[config.mk]
export PLATFORM = asap7
export DESIGN_NAME = mem_port_arbiter
export DESIGN_NICKNAME = d
export VERILOG_FILES = /design/src/rtl/mem_port_arbiter.sv
export SDC_FILE = /design/constraint.sdc
export NUM_CORES = 1
export LEC_CHECK = 0
export ABC_AREA = 1
export BUFFER_PORTS_ARGS = -buffer_cell BUFx4_ASAP7_75t_R
export CORE_MARGIN = 0.75
export CORE_UTILIZATION = 55
export CORNER = BC
export DETAILED_ROUTE_END_ITERATION = 6
export PLACE_DENSITY = 0.85
export SLEW_MARGIN = 20
export SYNTH_ARGS = -nofsm -noshare
export SYNTH_HDL_FRONTEND = slang
export SYNTH_SLANG_ARGS = --single-unit
[constraint.sdc]
# times in ps, capacitances in fF
create_clock -name clk -period 1070 [get_ports clk]
set_input_delay 321 -clock clk [delete_from_list [all_inputs] [get_ports clk]]
set_output_delay 321 -clock clk [all_outputs]
set_load 5 [all_outputs]
[src/rtl/mem_port_arbiter.sv]
// Shares the unified memory data port between the CPU load/store unit and the UART boot loader.
// Define MEM_PORT_ARBITER_CHECKSUM_EN to add ld_csum, the XOR of every loader-written doubleword.
module mem_port_arbiter #(
    parameter int unsigned  N            = 64,
    parameter logic [N-1:0] LOAD_BASE    = '0,
    parameter int unsigned  STARVE_LIMIT = 4
) (
    input  logic         clk,
    input  logic         reset,
    input  logic         cpu_req,
    input  logic [1:0]   cpu_we,
    input  logic         cpu_dword,
    input  logic [N-1:0] cpu_adr,
    input  logic [N-1:0] cpu_wdata,
    output logic         cpu_ack,
    output logic         cpu_rvalid,
    output logic [N-1:0] cpu_rdata,
    input  logic         ld_en,
    input  logic         rx_valid,
    input  logic [7:0]   rx_byte,
    output logic [15:0]  ld_count,
    output logic         ld_overflow,
`ifdef MEM_PORT_ARBITER_CHECKSUM_EN
    output logic [N-1:0] ld_csum,
`endif
    output logic [N-1:0] mem_adr,
    output logic [N-1:0] mem_wdata,
    output logic [1:0]   mem_memwrite,
    output logic         mem_memread,
    output logic         mem_dword,
    input  logic [N-1:0] mem_readdata
);
    localparam int unsigned SW = (STARVE_LIMIT < 1) ? 1 : $clog2(STARVE_LIMIT + 1);
    localparam logic [SW-1:0] STARVE_MAX = SW'(STARVE_LIMIT);

    typedef enum logic [1:0] {IDLE, ISSUE, RDWAIT} state_t;

    state_t        state, state_nx;
    logic          grant_cpu, grant_ld;
    logic          owner_ld, issue_rd;
    logic          ld_en_q, ld_rise, ld_issue;
    logic          ld_pend;
    logic          byte_in, last_byte, xfer, drop;
    logic [2:0]    byte_cnt;
    logic [N-1:0]  ld_asm, asm_nx, ld_hold, ld_adr;
    logic [SW-1:0] starve_cnt;

    assign ld_rise   = ld_en & ~ld_en_q;
    assign ld_issue  = (state == ISSUE) && owner_ld;
    assign byte_in   = ld_en & rx_valid;
    assign last_byte = byte_in && (byte_cnt == 3'd7);
    // The holding register frees up in the loader's own ISSUE cycle, so a word can move in then.
    assign xfer      = last_byte && (!ld_pend || ld_issue);
    assign drop      = last_byte && ld_pend && !ld_issue;
    assign asm_nx    = {ld_asm[N-9:0], rx_byte};
    assign cpu_rdata = cpu_rvalid ? mem_readdata : '0;

    always_comb begin
        state_nx  = state;
        grant_cpu = 1'b0;
        grant_ld  = 1'b0;
        case (state)
            IDLE: begin
                if (ld_pend && (starve_cnt >= STARVE_MAX)) grant_ld = 1'b1;
                else if (cpu_req)                          grant_cpu = 1'b1;
                else if (ld_pend)                          grant_ld = 1'b1;
                if (grant_cpu || grant_ld) state_nx = ISSUE;
            end
            ISSUE:   state_nx = (!owner_ld && issue_rd) ? RDWAIT : IDLE;
            RDWAIT:  state_nx = IDLE;
            default: state_nx = IDLE;
        endcase
    end

    always_ff @(posedge clk or posedge reset) begin
        if (reset) begin
            state        <= IDLE;
            owner_ld     <= 1'b0;
            issue_rd     <= 1'b0;
            cpu_ack      <= 1'b0;
            cpu_rvalid   <= 1'b0;
            mem_adr      <= '0;
            mem_wdata    <= '0;
            mem_memwrite <= '0;
            mem_memread  <= 1'b0;
            mem_dword    <= 1'b0;
        end else begin
            state        <= state_nx;
            cpu_ack      <= grant_cpu;
            cpu_rvalid   <= (state == ISSUE) && !owner_ld && issue_rd;
            mem_memread  <= grant_cpu && (cpu_we == 2'd0);
            mem_dword    <= grant_cpu && (cpu_we == 2'd0) && cpu_dword;
            mem_memwrite <= grant_cpu ? cpu_we : (grant_ld ? 2'd3 : 2'd0);
            if (grant_cpu) begin
                owner_ld  <= 1'b0;
                issue_rd  <= (cpu_we == 2'd0);
                mem_adr   <= cpu_adr;
                mem_wdata <= cpu_wdata;
            end else if (grant_ld) begin
                owner_ld  <= 1'b1;
                issue_rd  <= 1'b0;
                mem_adr   <= ld_adr;
                mem_wdata <= ld_hold;
            end
        end
    end

    always_ff @(posedge clk or posedge reset) begin
        if (reset) begin
            ld_en_q     <= 1'b0;
            byte_cnt    <= '0;
            ld_asm      <= '0;
            ld_hold     <= '0;
            ld_pend     <= 1'b0;
            ld_adr      <= LOAD_BASE;
            ld_count    <= '0;
            ld_overflow <= 1'b0;
            starve_cnt  <= '0;
        end else begin
            ld_en_q <= ld_en;
            if (!ld_en) begin
                byte_cnt <= '0;
            end else if (byte_in && !drop) begin
                ld_asm   <= asm_nx;
                byte_cnt <= byte_cnt + 3'd1;
            end
            if (xfer) ld_hold <= asm_nx;

            if (xfer)          ld_pend <= 1'b1;
            else if (ld_issue) ld_pend <= 1'b0;

            if (ld_rise) begin
                ld_adr   <= LOAD_BASE;
                ld_count <= '0;
            end else if (ld_issue) begin
                ld_adr   <= ld_adr + N'(8);
                ld_count <= ld_count + 16'd1;
            end

            if (ld_rise)   ld_overflow <= 1'b0;
            else if (drop) ld_overflow <= 1'b1;

            if (ld_issue)
                starve_cnt <= '0;
            else if (ld_pend && (starve_cnt < STARVE_MAX))
                starve_cnt <= starve_cnt + SW'(1);
        end
    end

`ifdef MEM_PORT_ARBITER_CHECKSUM_EN
    always_ff @(posedge clk or posedge reset) begin
        if (reset)         ld_csum <= '0;
        else if (ld_rise)  ld_csum <= '0;
        else if (ld_issue) ld_csum <= ld_csum ^ mem_wdata;
    end
`endif

endmodule

==> flow_summary.json, run 1 <==
{
  "cap_violations": 0,
  "ctsRootBufferMaster": "BUFx8",
  "synth_top_cell_area_share_pct": 48.6,
  "path_buf_inv": 2,
  "final_max_slew_viol_count": 0,
  "drt-initial-drc-count": 484,
  "fmax_mhz": 1430,
  "yosysWarnings": 1,
  "seqCellArea_um2": 130,
  "stdcell_count": 2883,
  "start_util_pct": 55.7,
  "antenna_cells": 0,
  "seqPwrFrac_pct": 34.2,
  "worst_pin_slew_ps": 293,
  "clock_latency_ps": 71,
  "cts_resized": 0,
  "wl_m2_um": 2130,
  "grt_max_degree": 116,
  "hold_class": "register to register",
  "tritoncts": "done",
  "synth.cell_area_um2": 268,
  "die_h_um": 23.6,
  "cts_buffers": 19,
  "pwr-share-comb_pct": 46.6,
  "final_nets": 2916,
  "synth_top_area_cell": "DFFASRHQNx1",
  "ir_drop_uv": 4280,
  "fin_hold_ws_ps": 34.5,
  "rsz0062_at_grt": "false",
  "postSynthAreaPerCell_um2": 0.133,
  "drt_pass1_iterations": 4,
  "cp_slowest_stage_delay_ps": 24,
  "sw_frac_of_total_pct": 40.4,
  "synth_ff_type": "DFFASRHQNx1",
  "critPathCaptureType": "output port",
  "routed_wl_um": 6320,
  "placedCellCount": 2846,
  "clkSinkCount": 344,
  "switchingPower_mw": 0.777,
  "synth_seq_area_share_pct": 48.6,
  "cp.arrival_ps": 379,
  "finalClockSkew_ps": 8.67,
  "critPathKind": "input pin to output port",
  "place_hpwl_um": 4670,
  "final_hold_viol_count": 0,
  "synth.most_common_cell": "INVx1",
  "relSlewSlack_pct": 8.45,
  "rows": 81,
  "clock_power_share_pct": 19.2,
  "drive_gt1_share_pct": 24.8,
  "p_int_mw": 1.15,
  "post-cts-setup-buffer-count": 0,
  "fin_crit_sh_pct": 65.4,
  "vias_per_cell": 6.98,
  "reg2reg_from": "state[1]",
  "areaGrowthSynthToFinish_pct": 24.5,
  "detail_route.wl_per_cell_um": 2.19,
  "setup_viol_count_final": 0,
  "critical-path-top-delay-family": "buffers and inverters",
  "multi_input_comb_area_um2": 113,
  "place_congestion": 0.622,
  "dr_wl_m3_um": 3100,
  "worstPathMaxFanout": 1,
  "globalRouteOverflowTotal": 0,
  "power_density_nw_per_um2": 5760,
  "synth_cell_types": 33,
  "rrSetupSlack_ps": 621,
  "first_global_vias": 18800,
  "die_w_um": 23.6,
  "drc": 0,
  "grt_use_total_pct": 13.5,
  "htreeDepth": 1,
  "async_flop_share_pct": 100,
  "clk_pin_slew_ps": 15,
  "final_area_um2": 334,
  "crit_path_start_kind": "input pin",
  "synthTopCellsByCount": "INVx1 (381), DFFASRHQNx1 (344), AO21x1 (336)",
  "pin_count": 423,
  "reg2reg_to": "ld_hold[38]",
  "worstHoldPathCells": 1,
  "synth_seq_cells": 344,
  "holdPathEnd": "ld_hold[62]",
  "status": "finished, final reports clean",
  "core_um2": 482,
  "worstPathRequired_ps": 749,
  "cp_slowest_cell": "BUFx4",
  "fillers": 2453,
  "dpl-instance-area_um2": 325,
  "port_buffers": 422,
  "cts.hold.buffers_added": 0,
  "grt_pass1_wl_um": 9830,
  "synth_area_leaders": "DFFASRHQNx1 (49%), AO21x1 (11%), OAI21x1 (7.1%)",
  "cts.path.max_buffers": 3,
  "p_leak_nw": 161,
  "min-delay-start": "ld_asm[54]",
  "cp_cell_sequence": "BUFx4 -> AND2x2 -> BUFx4",
  "m4_length_um": 710,
  "final_antenna_net_count": 0,
  "synthCells": 2010,
  "die_area_um2": 556,
  "final_util_pct": 69.3,
  "fin_crit_ps": 700,
  "crit_top_cell": "BUFx4",
  "finalSetupTns_ps": 0,
  "r2r_cells": 6,
  "via_count": 20100
}
==> per-stage QoR <==
| step | setup slack [ps] | power (mW) |
|---|---|---|
| 2_1_floorplan | 90.4 | 1.30 |
| 3_3_place_gp | 366 | 1.55 |
| 3_5_place_dp | 362 | 1.56 |
| 4_1_cts | 369 | 1.93 |
| 5_1_grt | 368 | 1.98 |
| 6_report | 370 | 1.93 |
==> layer usage <==
metal	track usage [%]	vias to the layer above	share of wire (%)
M1	-	7328	-
M2	31.2	10900	34
M3	27.4	1557	49
M4	3.51	354	11
M5	4.28	2	6.1
M6	0	0	0
M7	0	-	0
==> sequential cells by signal, summed over array words and instances (netlist names) <==
| register | count |
|---|---|
| ld_hold | 64 |
| cpu_rvalid | 1 |
| mem_adr | 64 |
| state | 2 |
| ld_count | 16 |
| byte_cnt | 3 |
| ld_en_q | 1 |
| ld_overflow | 1 |
| mem_memwrite | 2 |
| mem_wdata | 64 |
| mem_dword | 1 |
| owner_ld | 1 |
| starve_cnt | 3 |
| ld_asm | 56 |
| ld_adr | 61 |
| issue_rd | 1 |
| ld_pend | 1 |
| mem_memread | 1 |
| cpu_ack | 1 |
==> cells by family (layout without fill, tap and decap cells) <==
group	count (synthesis)	in the layout	synth area share [%]
other	1	344	0.0163
AOI/OAI and AO/OA	625	625	23.2
DFF	344	344	48.6
buffers and inverters	490	858	9.25
and+or+nand+nor	550	550	19.0
==> area by class of cell <==
cell class / instances / share of cell area [%]
Sequential cell: 344 / 39.0
Multi-Input combinational cell: 1175 / 33.9
Timing Repair Buffer: 435 / 13.5
Inverter: 389 / 5.16
Tie cell: 344 / 4.51
Clock buffer: 24 / 2.03
Tap cell: 162 / 1.41
Clock inverter: 10 / 0.450
==> worst reg2reg max path: stages (launching register included) <==
cell,delay (ps)
DFFASRHQNx1,61
AND3x4,37
NOR2x2,13
INVx1,55
NAND2x2,115
BUFx3,83
OA21x2,68
==> how the worst max path moves through the flow <==
stage / start / cells after the start / to / slack, ps
finish: mem_readdata[21] / 3 / cpu_rdata[21] / 370
global route: mem_readdata[21] / 3 / cpu_rdata[21] / 368
CTS: mem_readdata[21] / 3 / cpu_rdata[21] / 369
detailed placement: cpu_req / 8 / mem_wdata[26] / 362
global placement: cpu_req / 8 / mem_wdata[26] / 366
floorplan: reset / 1 / byte_cnt[0] / 90
==> power by group through the flow <==
stage / registers, mW / logic, mW / clock network (mW)
after floorplan: 0.668 / 0.633 / 0
after CTS: 0.659 / 0.897 / 0.373
final: 0.658 / 0.897 / 0.370
after detailed placement: 0.668 / 0.896 / 0
after global routing: 0.664 / 0.928 / 0.386
after global placement: 0.665 / 0.886 / 0
==> layout by cell type, fill, tap and decap left out, drive strengths merged <==
cell type / instances
NAND2: 167
INV: 397
AOI21: 36
NAND3: 6
OA21: 80
AND2: 84
NOR2: 218
OR2: 5
NOR3: 8
OR4: 3
BUF: 459
OA211: 2
AND3: 47
TIEHI: 344
AOI211: 1
OAI22: 1
OR3: 2
AO21: 336
DFFASRHQN: 344
OAI21: 164
AO31: 1
AND4: 10
AO32: 4
CKINVDC: 2
Note: power is estimated with default switching activity, not from simulation.
==> inputs of run 2 (changes only) <==
- ABC_AREA: 1 -> 0
- CORE_UTILIZATION: 55 -> 50
- PLACE_DENSITY: 0.85 -> 0.82
- clock period: 1070 -> 620 ps (I/O delays scaled with it)
==> run 2 against run 1 <==
  * Power rose by 67%
  * Clock skew down 0.94 ps
  * Sequential power increased by 75%
  * Clock power up 67%
  * Critical endpoint is now mem_adr[61]
  * Largest power group unchanged
==> flow_summary.json, run 2 <==
{
  "status": "finished, final reports clean",
  "die_h_um": 23.7,
  "yosysWarnings": 1,
  "final_area_um2": 314,
  "rsz0062_at_grt": "false",
  "holdPathEnd": "ld_asm[54]",
  "wl_m2_um": 1910,
  "async_flop_share_pct": 100,
  "vias_per_cell": 7.23,
  "port_buffers": 422,
  "synth_seq_area_share_pct": 52.7,
  "routed_wl_um": 5560,
  "final_antenna_net_count": 0,
  "finalClockSkew_ps": 7.73,
  "synth_seq_cells": 344,
  "fin_crit_sh_pct": 73.3,
  "mostFrequentLayoutCell": "BUFx4",
  "ctsRootBufferMaster": "BUFx8",
  "worstHoldPathCells": 1,
  "rows": 82,
  "postSynthAreaPerCell_um2": 0.154,
  "tritoncts": "done",
  "place_congestion": 0.614,
  "grt_busiest_layer": "M2",
  "hold_class": "register to register",
  "clock_power_share_pct": 19.2,
  "min-delay-start": "ld_asm[54]",
  "final_max_slew_viol_count": 0,
  "grt_pass1_wl_um": 8730,
  "clock_latency_ps": 68,
  "critPathKind": "input pin to register",
  "cap_violations": 0,
  "start_util_pct": 50.3,
  "die_area_um2": 564,
  "pin_count": 423,
  "gr-usage-m2_pct": 28.2,
  "fmax_mhz": 2200,
  "seqPwrFrac_pct": 35.7,
  "worstPathRequired_ps": 669,
  "sw_frac_of_total_pct": 39.7,
  "globalRouteOverflowTotal": 0,
  "drt-initial-drc-count": 487,
  "grt_max_degree": 176,
  "final_nets": 2514,
  "via_count": 18000,
  "areaGrowthSynthToFinish_pct": 27.1,
  "synth.cell_area_um2": 247,
  "final_hold_viol_count": 0,
  "pwr-share-comb_pct": 45.1,
  "setup_viol_count_final": 0,
  "drc": 0,
  "synth_top_cell_area_share_pct": 52.7,
  "reg2reg_to": "mem_adr[61]",
  "fin_crit_ps": 455,
  "detail_route.wl_per_cell_um": 2.24,
  "synth_cell_types": 29,
  "layout_common_cells": "BUFx4 (422), DFFASRHQNx1 (344), TIEHIx1 (344)",
  "drive_gt1_share_pct": 38.4,
  "first_global_vias": 16700,
  "ir_drop_uv": 4520,
  "critPathCaptureType": "register",
  "core_um2": 491,
  "antenna_cells": 0,
  "worst_pin_slew_ps": 240,
  "reg2reg_from": "state[0]",
  "crit_start": "cpu_req",
  "clkSinkCount": 344,
  "crit_path_start_kind": "input pin",
  "synth.most_common_cell": "DFFASRHQNx1",
  "p_leak_nw": 172,
  "synth_top_area_cell": "DFFASRHQNx1",
  "dr_wl_m3_um": 2730,
  "drt_pass1_iterations": 4,
  "place_hpwl_um": 4130,
  "p_int_mw": 1.94,
  "fillers": 2442,
  "cts_resized": 0,
  "fin_hold_ws_ps": 38.8,
  "synth_ff_type": "DFFASRHQNx1",
  "rrSetupSlack_ps": 222,
  "globalRoutem3Util_pct": 23.5,
  "largest_registers": "ld_hold x64, mem_adr x64, mem_wdata x64",
  "cp.arrival_ps": 504,
  "cts.hold.buffers_added": 0,
  "m4_usage_pct": 2.96,
  "post-cts-setup-buffer-count": 0,
  "cts.path.max_buffers": 3,
  "finalSetupTns_ps": 0,
  "cts_buffers": 19,
  "relSlewSlack_pct": 25.1,
  "synthTopCellsByCount": "DFFASRHQNx1 (344), AOI21x1 (233), AND2x2 (201)",
  "clk_pin_slew_ps": 15,
  "die_w_um": 23.7,
  "synth_area_leaders": "DFFASRHQNx1 (53%), AOI21x1 (11%), AND2x2 (7.1%)",
  "m4_length_um": 601,
  "dpl-instance-area_um2": 305,
  "htreeDepth": 1,
  "worstPathMaxFanout": 51,
  "switchingPower_mw": 1.28,
  "r2r_cells": 6,
  "power_density_nw_per_um2": 10200,
  "grt_use_total_pct": 11.8,
  "synthCells": 1602
}
-- run 2: cell count changes after synthesis, sizes merged, moves of 48 or more --
cell	change
NOR2	-215
OA211	+130
OA21	-61
AOI21	+197
OR3	+48
AND2	+118
INV	-223
AO21	-328
OAI21	-138
-- run 2: power groups by stage --
| stage | registers, mW | logic [mW] | clock network (mW) |
|---|---|---|---|
| 2_1_floorplan | 1.15 | 1.03 | 0 |
| 5_1_grt | 1.16 | 1.51 | 0.649 |
| 4_1_cts | 1.15 | 1.44 | 0.624 |
| 6_report | 1.15 | 1.45 | 0.619 |
| 3_3_place_gp | 1.16 | 1.42 | 0 |
| 3_5_place_dp | 1.17 | 1.44 | 0 |
-- run 2: kinds of logic (layout without fill, tap and decap cells) --
logic type,count (synthesis),count (layout),share of synthesized area [%]
other cells,1,344,0.0177
xor+xnor,33,33,2.14
simple gates,527,527,19.1
buf+inv,272,646,6.10
compound gates,425,425,19.9
flops,344,344,52.7
-- run 2: worst max-delay path by stage --
stage,endpoint,cells after the start
after floorplan,byte_cnt[0],1
after global placement,mem_adr[50],7
after detailed placement,mem_adr[41],7
after CTS,cpu_rdata[62],3
after global routing,mem_adr[53],7
final,mem_adr[61],7
-- run 2: layout make-up --
| cell class | count | area, um^2 | area share (%) |
|---|---|---|---|
| multi-input combinational | 985 | 102 | 32.5 |
| clock buffer | 24 | 6.55 | 2.08 |
| sequential | 344 | 130 | 41.5 |
| tap | 164 | 4.78 | 1.52 |
| timing repair buffer | 446 | 46.5 | 14.8 |
| tie | 344 | 15.0 | 4.79 |
| clock inverter | 10 | 1.66 | 0.529 |
| inverter | 166 | 7.35 | 2.34 |
-- run 2: metal layers --
layer,vias up,part of all wire [%]
M7,-,0
M6,0,0.018
M5,4,5.8
M4,346,11
M3,1373,49
M2,9861,34
M1,6378,-
-- run 2: through the flow --
| stage | std cells | setup WS [ps] | util [%] | total power, mW |
|---|---|---|---|---|
| floorplan | 1945 | 108 | - | 2.18 |
| global placement | 2445 | 150 | 62.0 | 2.59 |
| detailed placement | 2445 | 145 | 62.0 | 2.61 |
| CTS | 2479 | 194 | 63.7 | 3.21 |
| global route | 2483 | 176 | 64.0 | 3.32 |
| finish | 2483 | 165 | 64.0 | 3.22 |
-- run 2: worst max-delay path, cell delays in order --
cell     delay [ps]
BUFx4            16
INVx1            12
AO21x2           60
INVx2            55
BUFx6f           32
OA211x2          65
AOI21x1          11
==> inputs of run 3 (changes only) <==
- CORE_UTILIZATION: 50 -> 55
- PLACE_DENSITY: 0.82 -> 0.85
- clock period: 620 -> 460 ps (I/O delays scaled with it)
==> run 3 against run 2 <==
  * Via count barely moved
  * Hold slack better by 0.36 ps
  * Clock skew shrank 1.8 ps
  * Global-route usage up 1.0 points
  * First-iteration DRC count increased by 17%
  * Largest power group unchanged
  * Core utilization rose by 6.8 points
  * Critical path depth decreased by 3
  * Largest cell class unchanged
  * Register-to-register slack worse by 89 ps
  * Critical path type is now register to output port
==> flow_summary.json, run 3 (synthesized netlist as in run 2, its figures left out) <==
{
  "status": "finished, final reports clean",
  "cp.arrival_ps": 240,
  "port_buffers": 422,
  "start_util_pct": 55.5,
  "finalWorstSetupSlack_ps": 81.7,
  "final_util_pct": 70.7,
  "fmax_mhz": 2640,
  "cap_violations": 0,
  "dpl-instance-area_um2": 305,
  "tritoncts": "done",
  "multi_input_comb_area_um2": 102,
  "final_hold_viol_count": 0,
  "rrSetupSlack_ps": 132,
  "largest_registers": "ld_hold x64, mem_adr x64, mem_wdata x64",
  "final_nets": 2533,
  "cts_buffers": 39,
  "finalClockSkew_ps": 5.89,
  "final_antenna_net_count": 0,
  "finalSetupTns_ps": 0,
  "layout_common_cells": "BUFx4 (427), DFFASRHQNx1 (344), TIEHIx1 (344)",
  "stdcell_count": 2508,
  "critPathCaptureType": "output port",
  "pin_count": 423,
  "r2r_cells": 6,
  "die_w_um": 22.7,
  "grt_pass1_wl_um": 8660,
  "critPathKind": "register to output port",
  "preCtsSetupSlack_ps": 75.6,
  "relSlewSlack_pct": 37.4,
  "antenna_cells": 0,
  "cts.hold.buffers_added": 0,
  "areaGrowthSynthToFinish_pct": 27.5,
  "p_leak_nw": 173,
  "die_area_um2": 515,
  "fin_hold_ws_ps": 39.1,
  "setup_viol_count_final": 0,
  "fillers": 2184,
  "routed_wl_um": 5510,
  "place_hpwl_um": 4070,
  "worstHoldPathCells": 1,
  "power_density_nw_per_um2": 14100,
  "fin_crit_sh_pct": 82.2,
  "ir_drop_uv": 6340,
  "htreeDepth": 2,
  "placedCellCount": 2440,
  "cts.path.max_buffers": 3,
  "first_global_vias": 16900,
  "via_count": 18000,
  "place_congestion": 0.583,
  "ctsRootBufferMaster": "BUFx4",
  "cts_resized": 0,
  "worstPathRequired_ps": 322,
  "clk_pin_slew_ps": 12,
  "core_um2": 446,
  "detail_route.wl_per_cell_um": 2.20,
  "drc": 0,
  "drt-initial-drc-count": 571,
  "min-delay-start": "ld_asm[52]",
  "mostFrequentLayoutCell": "BUFx4",
  "worst_pin_slew_ps": 200,
  "vias_per_cell": 7.16,
  "cp_slowest_cell": "DFFASRHQNx1",
  "grt_use_total_pct": 12.8,
  "fin_crit_ps": 378,
  "cp_cell_sequence": "INVx1 -> BUFx3 -> AND2x2 -> BUFx4",
  "drt_pass1_iterations": 4,
  "rsz0062_at_grt": "false",
  "rows": 78,
  "cp_slowest_stage_delay_ps": 39,
  "seqCellArea_um2": 130,
  "crit_path_start_kind": "register",
  "drive_gt1_share_pct": 39.2,
  "globalRouteOverflowTotal": 0,
  "post-cts-setup-buffer-count": 0,
  "worstPathMaxFanout": 65,
  "power_mw": 4.44,
  "clkSinkCount": 344,
  "holdPathEnd": "ld_asm[52]",
  "grt_max_degree": 112,
  "final_area_um2": 315,
  "die_h_um": 22.7,
  "final_max_slew_viol_count": 0,
  "hold_class": "register to register",
  "reg2reg_from": "ld_adr[3]",
  "clock_latency_ps": 75,
  "reg2reg_to": "ld_adr[53]"
}
## run 3: cell types whose count changed in the layout (fill, tap and decap cells not counted), moves of 2 or more
cell,before,now
BUFx12,2,4
BUFx4,422,427
CKINVDCx5p33,2,0
INVx3,3,1
BUFx16f,20,0
BUFx2,1,12
BUFx8,5,44
BUFx6f,7,11
## run 3: power breakdown
| group | internal (mW) | switching (mW) |
|---|---|---|
| clock network | 0.551 | 0.399 |
| registers | 1.33 | 0.218 |
| logic | 0.850 | 1.08 |
| total | 2.73 | 1.70 |
## run 3: metal layers
layer,vias up,track usage [%],routed length [um]
M2,9835,29.6,1820
M5,0,3.69,286
M1,6430,-,-
M7,-,0,0
M3,1370,26.2,2770
M4,325,3.58,632
M6,0,0,0
## run 3: final cells by class
| class | count | share of cell area [%] |
|---|---|---|
| flip-flops and latches | 344 | 41.3 |
| multi-input cells | 985 | 32.3 |
| repair buffers | 445 | 14.5 |
| tie cells | 344 | 4.77 |
| clock buffers | 65 | 3.18 |
| inverters | 166 | 2.34 |
| well taps | 156 | 1.44 |
| clock inverters | 3 | 0.0878 |
## run 3: worst max path at each step
stage / start / end / slack, ps / cells after the start
3_3_place_gp: ld_en / ld_asm[51] / 82 / 8
2_1_floorplan: reset / byte_cnt[0] / 108 / 1
3_5_place_dp: ld_en / ld_asm[36] / 76 / 8
5_1_grt: cpu_rvalid / cpu_rdata[10] / 77 / 4
4_1_cts: cpu_rvalid / cpu_rdata[50] / 92 / 4
6_report: cpu_rvalid / cpu_rdata[32] / 82 / 4
## run 3: critical path: cells and delay by family, from the launching register on
kind | cells | cell delay, ps
flip-flops | 1 | 39
buffers and inverters | 3 | 57
AND/OR/NAND/NOR | 1 | 39
